--- src/rtl/loader_pkg.sv ---
// Shared definitions for the program loader and the CPU/Memory top level.
//   state_t   : loader FSM states
//   MEM_WORDS : instruction/data memory depth in 16-bit words
//   MEM_AW    : word-address width of that memory
package loader_pkg;

   localparam int MEM_WORDS = 128;
   localparam int MEM_AW    = $clog2(MEM_WORDS);

   typedef enum logic [2:0] {
      IDLE,   // waiting for the word count N
      HI,     // expecting the high byte of a word
      LO,     // expecting the low byte of a word
      CHK,    // expecting the XOR checksum
      RUN,    // image accepted, CPU released
      ERR     // single cycle that flags a bad frame
   } state_t;

endpackage

--- src/rtl/program_loader.sv ---
// Byte-stream boot loader. Receives a framed program image (N, 2*N data bytes
// high-first, XOR checksum) over a valid/ready byte interface, writes it
// word-by-word into memory while holding the CPU stopped, and releases the
// CPU once the checksum matches.
//
// Ports:
//   clk, rst_n          clock, synchronous active-low reset
//   rx_data/rx_valid    incoming byte and its valid
//   rx_ready            byte is accepted when rx_valid & rx_ready at posedge
//   mem_we/addr/data    registered single-cycle memory write
//   cpu_run             1 = CPU may execute
//   reload              request (honoured in RUN only) to load a new image
//   busy                frame in progress (HI, LO, CHK)
//   load_err            sticky error flag of the last frame
module program_loader
   import loader_pkg::*;
#(
   parameter int DEPTH = MEM_WORDS
) (
   input  logic                     clk,
   input  logic                     rst_n,
   input  logic [7:0]               rx_data,
   input  logic                     rx_valid,
   output logic                     rx_ready,
   output logic                     mem_we,
   output logic [$clog2(DEPTH)-1:0] mem_addr,
   output logic [15:0]              mem_data,
   output logic                     cpu_run,
   input  logic                     reload,
   output logic                     busy,
   output logic                     load_err
);

   localparam int AW = $clog2(DEPTH);
   // N is compared in 9 bits so DEPTH itself (128) is a legal count.
   localparam logic [8:0] DEPTH_W = 9'(DEPTH);

   state_t          state_q,    state_d;
   logic [7:0]      n_q,        n_d;
   logic [7:0]      idx_q,      idx_d;
   logic [7:0]      hi_q,       hi_d;
   logic [7:0]      csum_q,     csum_d;
   logic            rx_ready_q, rx_ready_d;
   logic            mem_we_q,   mem_we_d;
   logic [AW-1:0]   mem_addr_q, mem_addr_d;
   logic [15:0]     mem_data_q, mem_data_d;
   logic            cpu_run_q,  cpu_run_d;
   logic            busy_q,     busy_d;
   logic            load_err_q, load_err_d;

   logic            accept;

   assign accept = rx_valid & rx_ready_q;

   always_comb begin
      // NOTE: every signal gets a default here so no path leaves it unassigned,
      // which would otherwise infer a latch.
      state_d    = state_q;
      n_d        = n_q;
      idx_d      = idx_q;
      hi_d       = hi_q;
      csum_d     = csum_q;
      mem_we_d   = 1'b0;
      mem_addr_d = mem_addr_q;
      mem_data_d = mem_data_q;
      load_err_d = load_err_q;

      case (state_q)
         IDLE: if (accept) begin
            if (rx_data != 8'd0 && {1'b0, rx_data} <= DEPTH_W) begin
               n_d        = rx_data;
               idx_d      = 8'd0;
               csum_d     = 8'd0;
               load_err_d = 1'b0;
               state_d    = HI;
            end else begin
               state_d    = ERR;
            end
         end
         HI: if (accept) begin
            hi_d    = rx_data;
            csum_d  = csum_q ^ rx_data;
            state_d = LO;
         end
         LO: if (accept) begin
            csum_d     = csum_q ^ rx_data;
            mem_we_d   = 1'b1;
            mem_addr_d = idx_q[AW-1:0];
            mem_data_d = {hi_q, rx_data};
            idx_d      = idx_q + 8'd1;
            state_d    = (idx_q == n_q - 8'd1) ? CHK : HI;
         end
         CHK: if (accept) begin
            state_d = (rx_data == csum_q) ? RUN : ERR;
         end
         RUN: if (reload) begin
            state_d = IDLE;
         end
         ERR: begin
            load_err_d = 1'b1;
            state_d    = IDLE;
         end
         default: state_d = IDLE;
      endcase

      // Status outputs are registered from the next state so they line up
      // with the state they describe.
      rx_ready_d = (state_d == IDLE) || (state_d == HI) ||
                   (state_d == LO)   || (state_d == CHK);
      busy_d     = (state_d == HI) || (state_d == LO) || (state_d == CHK);
      cpu_run_d  = (state_d == RUN);
   end

   // NOTE: sequential state uses non-blocking assignments only, so every
   // register samples the pre-edge values regardless of statement order.
   always_ff @(posedge clk) begin
      if (!rst_n) begin
         state_q    <= IDLE;
         n_q        <= 8'd0;
         idx_q      <= 8'd0;
         hi_q       <= 8'd0;
         csum_q     <= 8'd0;
         rx_ready_q <= 1'b0;
         mem_we_q   <= 1'b0;
         mem_addr_q <= '0;
         mem_data_q <= 16'd0;
         cpu_run_q  <= 1'b0;
         busy_q     <= 1'b0;
         load_err_q <= 1'b0;
      end else begin
         state_q    <= state_d;
         n_q        <= n_d;
         idx_q      <= idx_d;
         hi_q       <= hi_d;
         csum_q     <= csum_d;
         rx_ready_q <= rx_ready_d;
         mem_we_q   <= mem_we_d;
         mem_addr_q <= mem_addr_d;
         mem_data_q <= mem_data_d;
         cpu_run_q  <= cpu_run_d;
         busy_q     <= busy_d;
         load_err_q <= load_err_d;
      end
   end

   assign rx_ready = rx_ready_q;
   assign mem_we   = mem_we_q;
   assign mem_addr = mem_addr_q;
   assign mem_data = mem_data_q;
   assign cpu_run  = cpu_run_q;
   assign busy     = busy_q;
   assign load_err = load_err_q;

endmodule

--- config.mk ---
export PLATFORM = asap7
export DESIGN_NAME = program_loader
export DESIGN_NICKNAME = d
export VERILOG_FILES = /design/src/rtl/loader_pkg.sv /design/src/rtl/program_loader.sv
export SDC_FILE = /design/constraint.sdc
export NUM_CORES = 1
export LEC_CHECK = 0
export BUFFER_PORTS_ARGS = -buffer_cell BUFx2_ASAP7_75t_R
export CAP_MARGIN = 20
export CORE_UTILIZATION = 63
export CORNER = TC
export DETAILED_ROUTE_END_ITERATION = 8
export PLACE_DENSITY = 0.92
export SLEW_MARGIN = 20
export SYNTH_ARGS = -nofsm -noshare
export SYNTH_HDL_FRONTEND = slang
export SYNTH_SLANG_ARGS = --single-unit
--- constraint.sdc ---
# times in ps, capacitances in fF
create_clock -name clk -period 767 [get_ports clk]
set_input_delay 38.35 -clock clk [delete_from_list [all_inputs] [get_ports clk]]
set_output_delay 38.35 -clock clk [all_outputs]
set_load 2 [all_outputs]
==> impl_metrics.json, run 1 <==
{
  "r2r_setup_slack_ps": 354,
  "cts-hold-fix-buffers": 0,
  "drtAntennaViolNets": 0,
  "arrival_ps": 465,
  "period_needed_ps": 413,
  "yosysTopAreaCell": "DFFHQNx1",
  "r2r-start": "rx_ready",
  "whs_path_depth": 2,
  "rsz0062_at_grt": "false",
  "post-route-drc-count": 0,
  "cp-start-kind": "flip-flop",
  "maxSlewHeadroom": 0.446,
  "synthFlopType": "DFFHQNx1",
  "post-cts-setup-buffers": 0,
  "crit_path_end_kind": "flip-flop",
  "p_switching_mw": 0.0582,
  "fillerInstances": 343,
  "dieArea_um2": 111,
  "cp.required_ps": 819,
  "synth_commonest_cells": "DFFHQNx1 (63), INVx1 (51), OA211x2 (38)",
  "grt_pass1_vias": 2962,
  "htreeDepth": 3,
  "setup_slack_ps": 354,
  "synth.top_cell.area_share": 0.402,
  "cp_max_fo": 21,
  "ys_seq_area_frac": 0.402,
  "internal_power_mw": 0.128,
  "synth_comb_area_leader": "simple AND/OR/NAND/NOR gates",
  "drive_above_1_share": 0.382,
  "grt_pass1_wl_um": 1360,
  "cts_tree": "done",
  "syn_area_um2": 45.8,
  "yosys_warnings": 1,
  "clock_sinks": 63,
  "drtIter0Drc": 69,
  "leakage_nw": 47.7,
  "place_congestion": 0.530,
  "dpl.cell_count": 431,
  "postSynthAreaPerCell_um2": 0.130,
  "vias_per_cell": 7.02,
  "clk_pin_slew_ps": 39,
  "min_from": "rx_data[6]",
  "hold_viol_final": 0,
  "hold_path.class": "in2reg",
  "wl_per_cell_um": 1.88,
  "finalInstanceArea_um2": 50.1,
  "synth_cells": 351,
  "comb_power_share": 0.132,
  "synth_nets": 363,
  "drt_pass1_iterations": 3,
  "setup-tns-final_ps": 0,
  "initial_core_util": 0.645,
  "hold_slack_ps": 10.2,
  "yosys.cell_count.top_type": "DFFHQNx1",
  "gr-total-overflow": 0,
  "core_um2": 71.0,
  "nets": 392,
  "wl_um": 841,
  "ctsResizeCount": 0,
  "cts.path.max_buffers": 2,
  "num_rows": 31,
  "numCtsBuffers": 9,
  "ir_drop_mv": 0.951,
  "synth_seq_cells": 63,
  "seq_area_um2": 18.4,
  "diodes": 0,
  "maxSlewViolCount": 0,
  "yosys.area_share.simple": 0.227,
  "dpl_cell_area_um2": 48.7,
  "r2r-end": "csum_q[3]",
  "port_buffers": 39,
  "synth_compound_area_frac": 0.213,
  "grt_max_degree": 58,
  "synth_fa_ha_area_frac": 0,
  "io_pins": 40,
  "status": "completed",
  "synth_cell_types": 36,
  "async_flop_share": 0,
  "die_height_um": 10.5,
  "finalPower_mw": 0.187,
  "finalCoreUtilization": 0.706,
  "post-place-ws_ps": 369,
  "rr_worst_depth": 6,
  "clock.fmax_mhz": 2420,
  "dieWidth_um": 10.5,
  "setup_violations": 0,
  "hold_end": "mem_data[6]",
  "pwr-share-seq": 0.548,
  "yosys-top-cells-area": "DFFHQNx1 (40%), OA211x2 (9.7%), NAND2x1 (6.9%), INVx1 (4.9%), OA21x2 (4.7%)",
  "multi_input_area_um2": 23.4,
  "maxCapViolCount": 0,
  "powerDensity_nw_per_um2": 3730,
  "insertion_delay_ps": 66,
  "root_buffer": "BUFx2",
  "layout.cells.non_filler": 447,
  "syn_to_final_growth_pct": 9.43,
  "grt_usage": 0.0976,
  "dp_hpwl_um": 593,
  "worst_pin_slew_ps": 177,
  "clock-skew-final_ps": 6.38,
  "period_share": 0.538,
  "worstSetupPathType": "reg2reg",
  "sw_frac_of_total": 0.312,
  "yosys.area_share.xor_xnor": 0.0717,
  "clkPwrFrac": 0.320,
  "vias": 3137
}
[sequential cells by signal (all words and copies together) (netlist names)]
| signal | flops |
|---|---|
| mem_data | 16 |
| busy | 1 |
| rx_ready | 1 |
| n_q | 8 |
| cpu_run | 1 |
| load_err | 1 |
| state_q | 3 |
| idx_q | 8 |
| mem_addr | 7 |
| mem_we | 1 |
| hi_q | 8 |
| csum_q | 8 |
[layer usage]
metal	GRT usage	share of wire	wire, µm	vias to the layer above
M1	-	-	-	1233
M2	0.199	0.35	296	1663
M3	0.200	0.51	432	195
M4	0.0367	0.088	74	46
M5	0.0402	0.045	38	0
M6	0	0	0	0
M7	0	0	0	-
[how the worst max path moves through the flow]
| stage | startpoint | endpoint | slack (ps) | depth (start not counted) |
|---|---|---|---|---|
| floorplan | state_q[0] | csum_q[0] | 504 | 7 |
| global placement | state_q[0] | csum_q[2] | 380 | 5 |
| detailed placement | state_q[0] | csum_q[7] | 369 | 5 |
| CTS | rx_ready | csum_q[6] | 365 | 6 |
| global route | rx_ready | csum_q[4] | 344 | 6 |
| finish | rx_ready | csum_q[3] | 354 | 6 |
[critical path, cell delays in order (launching register included)]
cell	delay (ps)
DFFHQNx1	65
INVx2	22
AND4x1	91
NAND2x1	87
NAND2x1	71
AND3x1	34
OA21x2	21
[logic make-up (layout without fill, tap and decap cells)]
logic type | after synthesis | in the layout
compound gates | 90 | 90
buf+inv | 73 | 107
simple gates | 105 | 105
xor+xnor | 20 | 20
flops | 63 | 63
[power groups by stage]
| stage | combinational (mW) | sequential (mW) | clock (mW) |
|---|---|---|---|
| final | 0.0246 | 0.102 | 0.0597 |
| after global routing | 0.0255 | 0.102 | 0.0631 |
| after CTS | 0.0245 | 0.102 | 0.0597 |
| after detailed placement | 0.0244 | 0.107 | 0 |
| after global placement | 0.0240 | 0.107 | 0 |
| after floorplan | 0.0210 | 0.106 | 0 |
[layout by cell type, fill, tap and decap left out, drive strengths merged, types with 5 or more instances in the layout]
master / n
DFFHQN: 63
INV: 59
BUF: 48
OA211: 38
NAND2: 36
AND3: 25
AO21: 22
OA21: 21
NOR2: 12
XNOR2: 11
XOR2: 9
OR3: 9
AND4: 6
OR4: 6
AND2: 5
[layout make-up]
cell class	count	area share
Tap cell	62	0.0361
Sequential cell	63	0.367
Inverter	52	0.0457
Clock buffer	9	0.0131
Clock inverter	7	0.0140
Timing Repair Buffer	39	0.0568
Multi-Input combinational cell	215	0.467
Note: power is estimated with default switching activity, not from simulation.
==> run 2, diff against run 1 <==
- CORE_UTILIZATION: 63 -> 53
- PLACE_DENSITY: 0.92 -> 0.84
- clock period: 767 -> 331 ps (I/O delays scaled with it)
==> run 2 against run 1 <==
  * Clock power rose to 3.2 times the previous value
  * Utilization fell by 8.7 points
  * Flip-flop and latch count is the same
  * Global-route usage is 1.1 points lower
  * Worst hold slack got worse by 4.4 ps
  * Fmax increased by 43%
  * Critical endpoint is now csum_q[6]
==> impl_metrics.json, run 2 (synthesized netlist as in run 1, its figures left out) <==
{
  "vias": 3228,
  "status": "completed",
  "cts.path.max_buffers": 2,
  "worst_pin_slew_ps": 76.5,
  "rsz0062_at_grt": "false",
  "setup-tns-final_ps": 0,
  "worstPathCellList": "INVx1 > OR4x1 > NAND2x1 > AND3x1 > OA21x2",
  "dp_hpwl_um": 587,
  "setup_violations": 0,
  "gr-total-overflow": 0,
  "sw_frac_of_total": 0.265,
  "leakage_nw": 51.1,
  "maxCapViolCount": 0,
  "period_needed_ps": 289,
  "io_pins": 40,
  "fillerInstances": 438,
  "dieArea_um2": 127,
  "die_height_um": 11.3,
  "drtIter0Drc": 83,
  "numCtsBuffers": 9,
  "internal_power_mw": 0.359,
  "grt_max_degree": 38,
  "nets": 411,
  "clock_sinks": 63,
  "wl_per_cell_um": 1.79,
  "grt_pass1_wl_um": 1390,
  "dieWidth_um": 11.3,
  "cts_tree": "done",
  "drt_pass1_iterations": 4,
  "initial_core_util": 0.540,
  "grt_pass1_vias": 3017,
  "vias_per_cell": 6.84,
  "period_share": 0.872,
  "finalPower_mw": 0.488,
  "worstSetupPathType": "reg2reg",
  "cp.required_ps": 383,
  "insertion_delay_ps": 65,
  "diodes": 0,
  "seq_area_um2": 18.4,
  "grt_usage": 0.0867,
  "drive_above_1_share": 0.411,
  "powerDensity_nw_per_um2": 9320,
  "root_buffer": "BUFx2",
  "crit_path_end_kind": "flip-flop",
  "hold_viol_final": 0,
  "clock.fmax_mhz": 3460,
  "largest_register_ffs": 16,
  "core_um2": 84.8,
  "cp_max_fo": 8,
  "maxSlewHeadroom": 0.761,
  "hold_path.class": "in2reg",
  "finalCoreUtilization": 0.618,
  "clkPwrFrac": 0.392,
  "multi_input_area_um2": 23.4,
  "post-cts-setup-buffers": 0,
  "clk_pin_slew_ps": 38,
  "clock-skew-final_ps": 6.17,
  "htreeDepth": 3,
  "cp_slowest_cell": "DFFHQNx1",
  "ir_drop_mv": 4.25,
  "drtAntennaViolNets": 0,
  "wl_um": 843,
  "syn_to_final_growth_pct": 14.6,
  "final_common_cell": "DFFHQNx1",
  "post-route-drc-count": 0,
  "p_switching_mw": 0.129,
  "comb_power_share": 0.123,
  "pwr-share-seq": 0.485,
  "num_rows": 34,
  "arrival_ps": 341,
  "final_cell_mix": "DFFHQNx1 (63), BUFx2 (58), INVx1 (51)",
  "place_congestion": 0.573,
  "cp-start-kind": "flip-flop",
  "port_buffers": 39,
  "maxSlewViolCount": 0,
  "cpPeakStageDelay_ps": 85
}
## run 2: changes by cell type in the layout (fill, tap and decap cells not counted), sizes merged
cell  change
BUF      +22
INV       -3
## run 2: final cells by class
class	count	share of cell area
Clock inverter	4	0.00695
Inverter	52	0.0437
Clock buffer	12	0.0314
Sequential cell	63	0.350
Tap cell	68	0.0378
Timing Repair Buffer	58	0.0832
Multi-Input combinational cell	215	0.446
## run 2: final timing paths
| check | from | to | slack (ps) | cells past startpoint |
|---|---|---|---|---|
| setup reg to reg | state_q[1] | csum_q[6] | 42 | 5 |
| hold reg to reg | mem_addr[5] | mem_addr[5] | 66 | 2 |
| hold / removal | rx_data[3] | n_q[3] | 6 | 3 |
| setup / recovery | state_q[1] | csum_q[6] | 42 | 5 |
## run 2: repair_timing
item	in CTS	in global routing
hold endpoints to repair	39	0
hold buffers	10	0
resized for setup	0	0
## run 2: power by group through the flow
stage	Clock, mW	Sequential (mW)	Combinational [mW]
4_1_cts	0.191	0.237	0.0602
6_report	0.191	0.237	0.0601
3_3_place_gp	0	0.247	0.0571
5_1_grt	0.197	0.237	0.0630
3_5_place_dp	0	0.247	0.0579
2_1_floorplan	0	0.246	0.0487
## run 2: per-layer routing
layer,track usage,routed length [µm],vias to the layer above
M1,-,-,1268
M2,0.189,314,1766
M7,0,0,-
M3,0.175,425,157
M4,0.0300,75,37
M5,0.0288,28,0
M6,0,0,0
## run 2: through the flow
stage	hold slack [ps]	area [µm²]	setup slack, ps	instances
floorplan	36.0	45.8	68.1	351
global placement	64.1	49.7	54.7	446
detailed placement	64.8	49.7	48.9	446
CTS	5.56	52.4	46.0	472
global route	3.65	52.4	34.7	472
finish	5.73	52.4	42.2	472
## run 2: worst max-delay path: cells and delay by family, from the launching register on
family / cells / cell delay (ps)
and+or+nand+nor: 3 / 125
DFF: 1 / 85
buffers and inverters: 1 / 44
AOI/OAI and AO/OA: 1 / 22
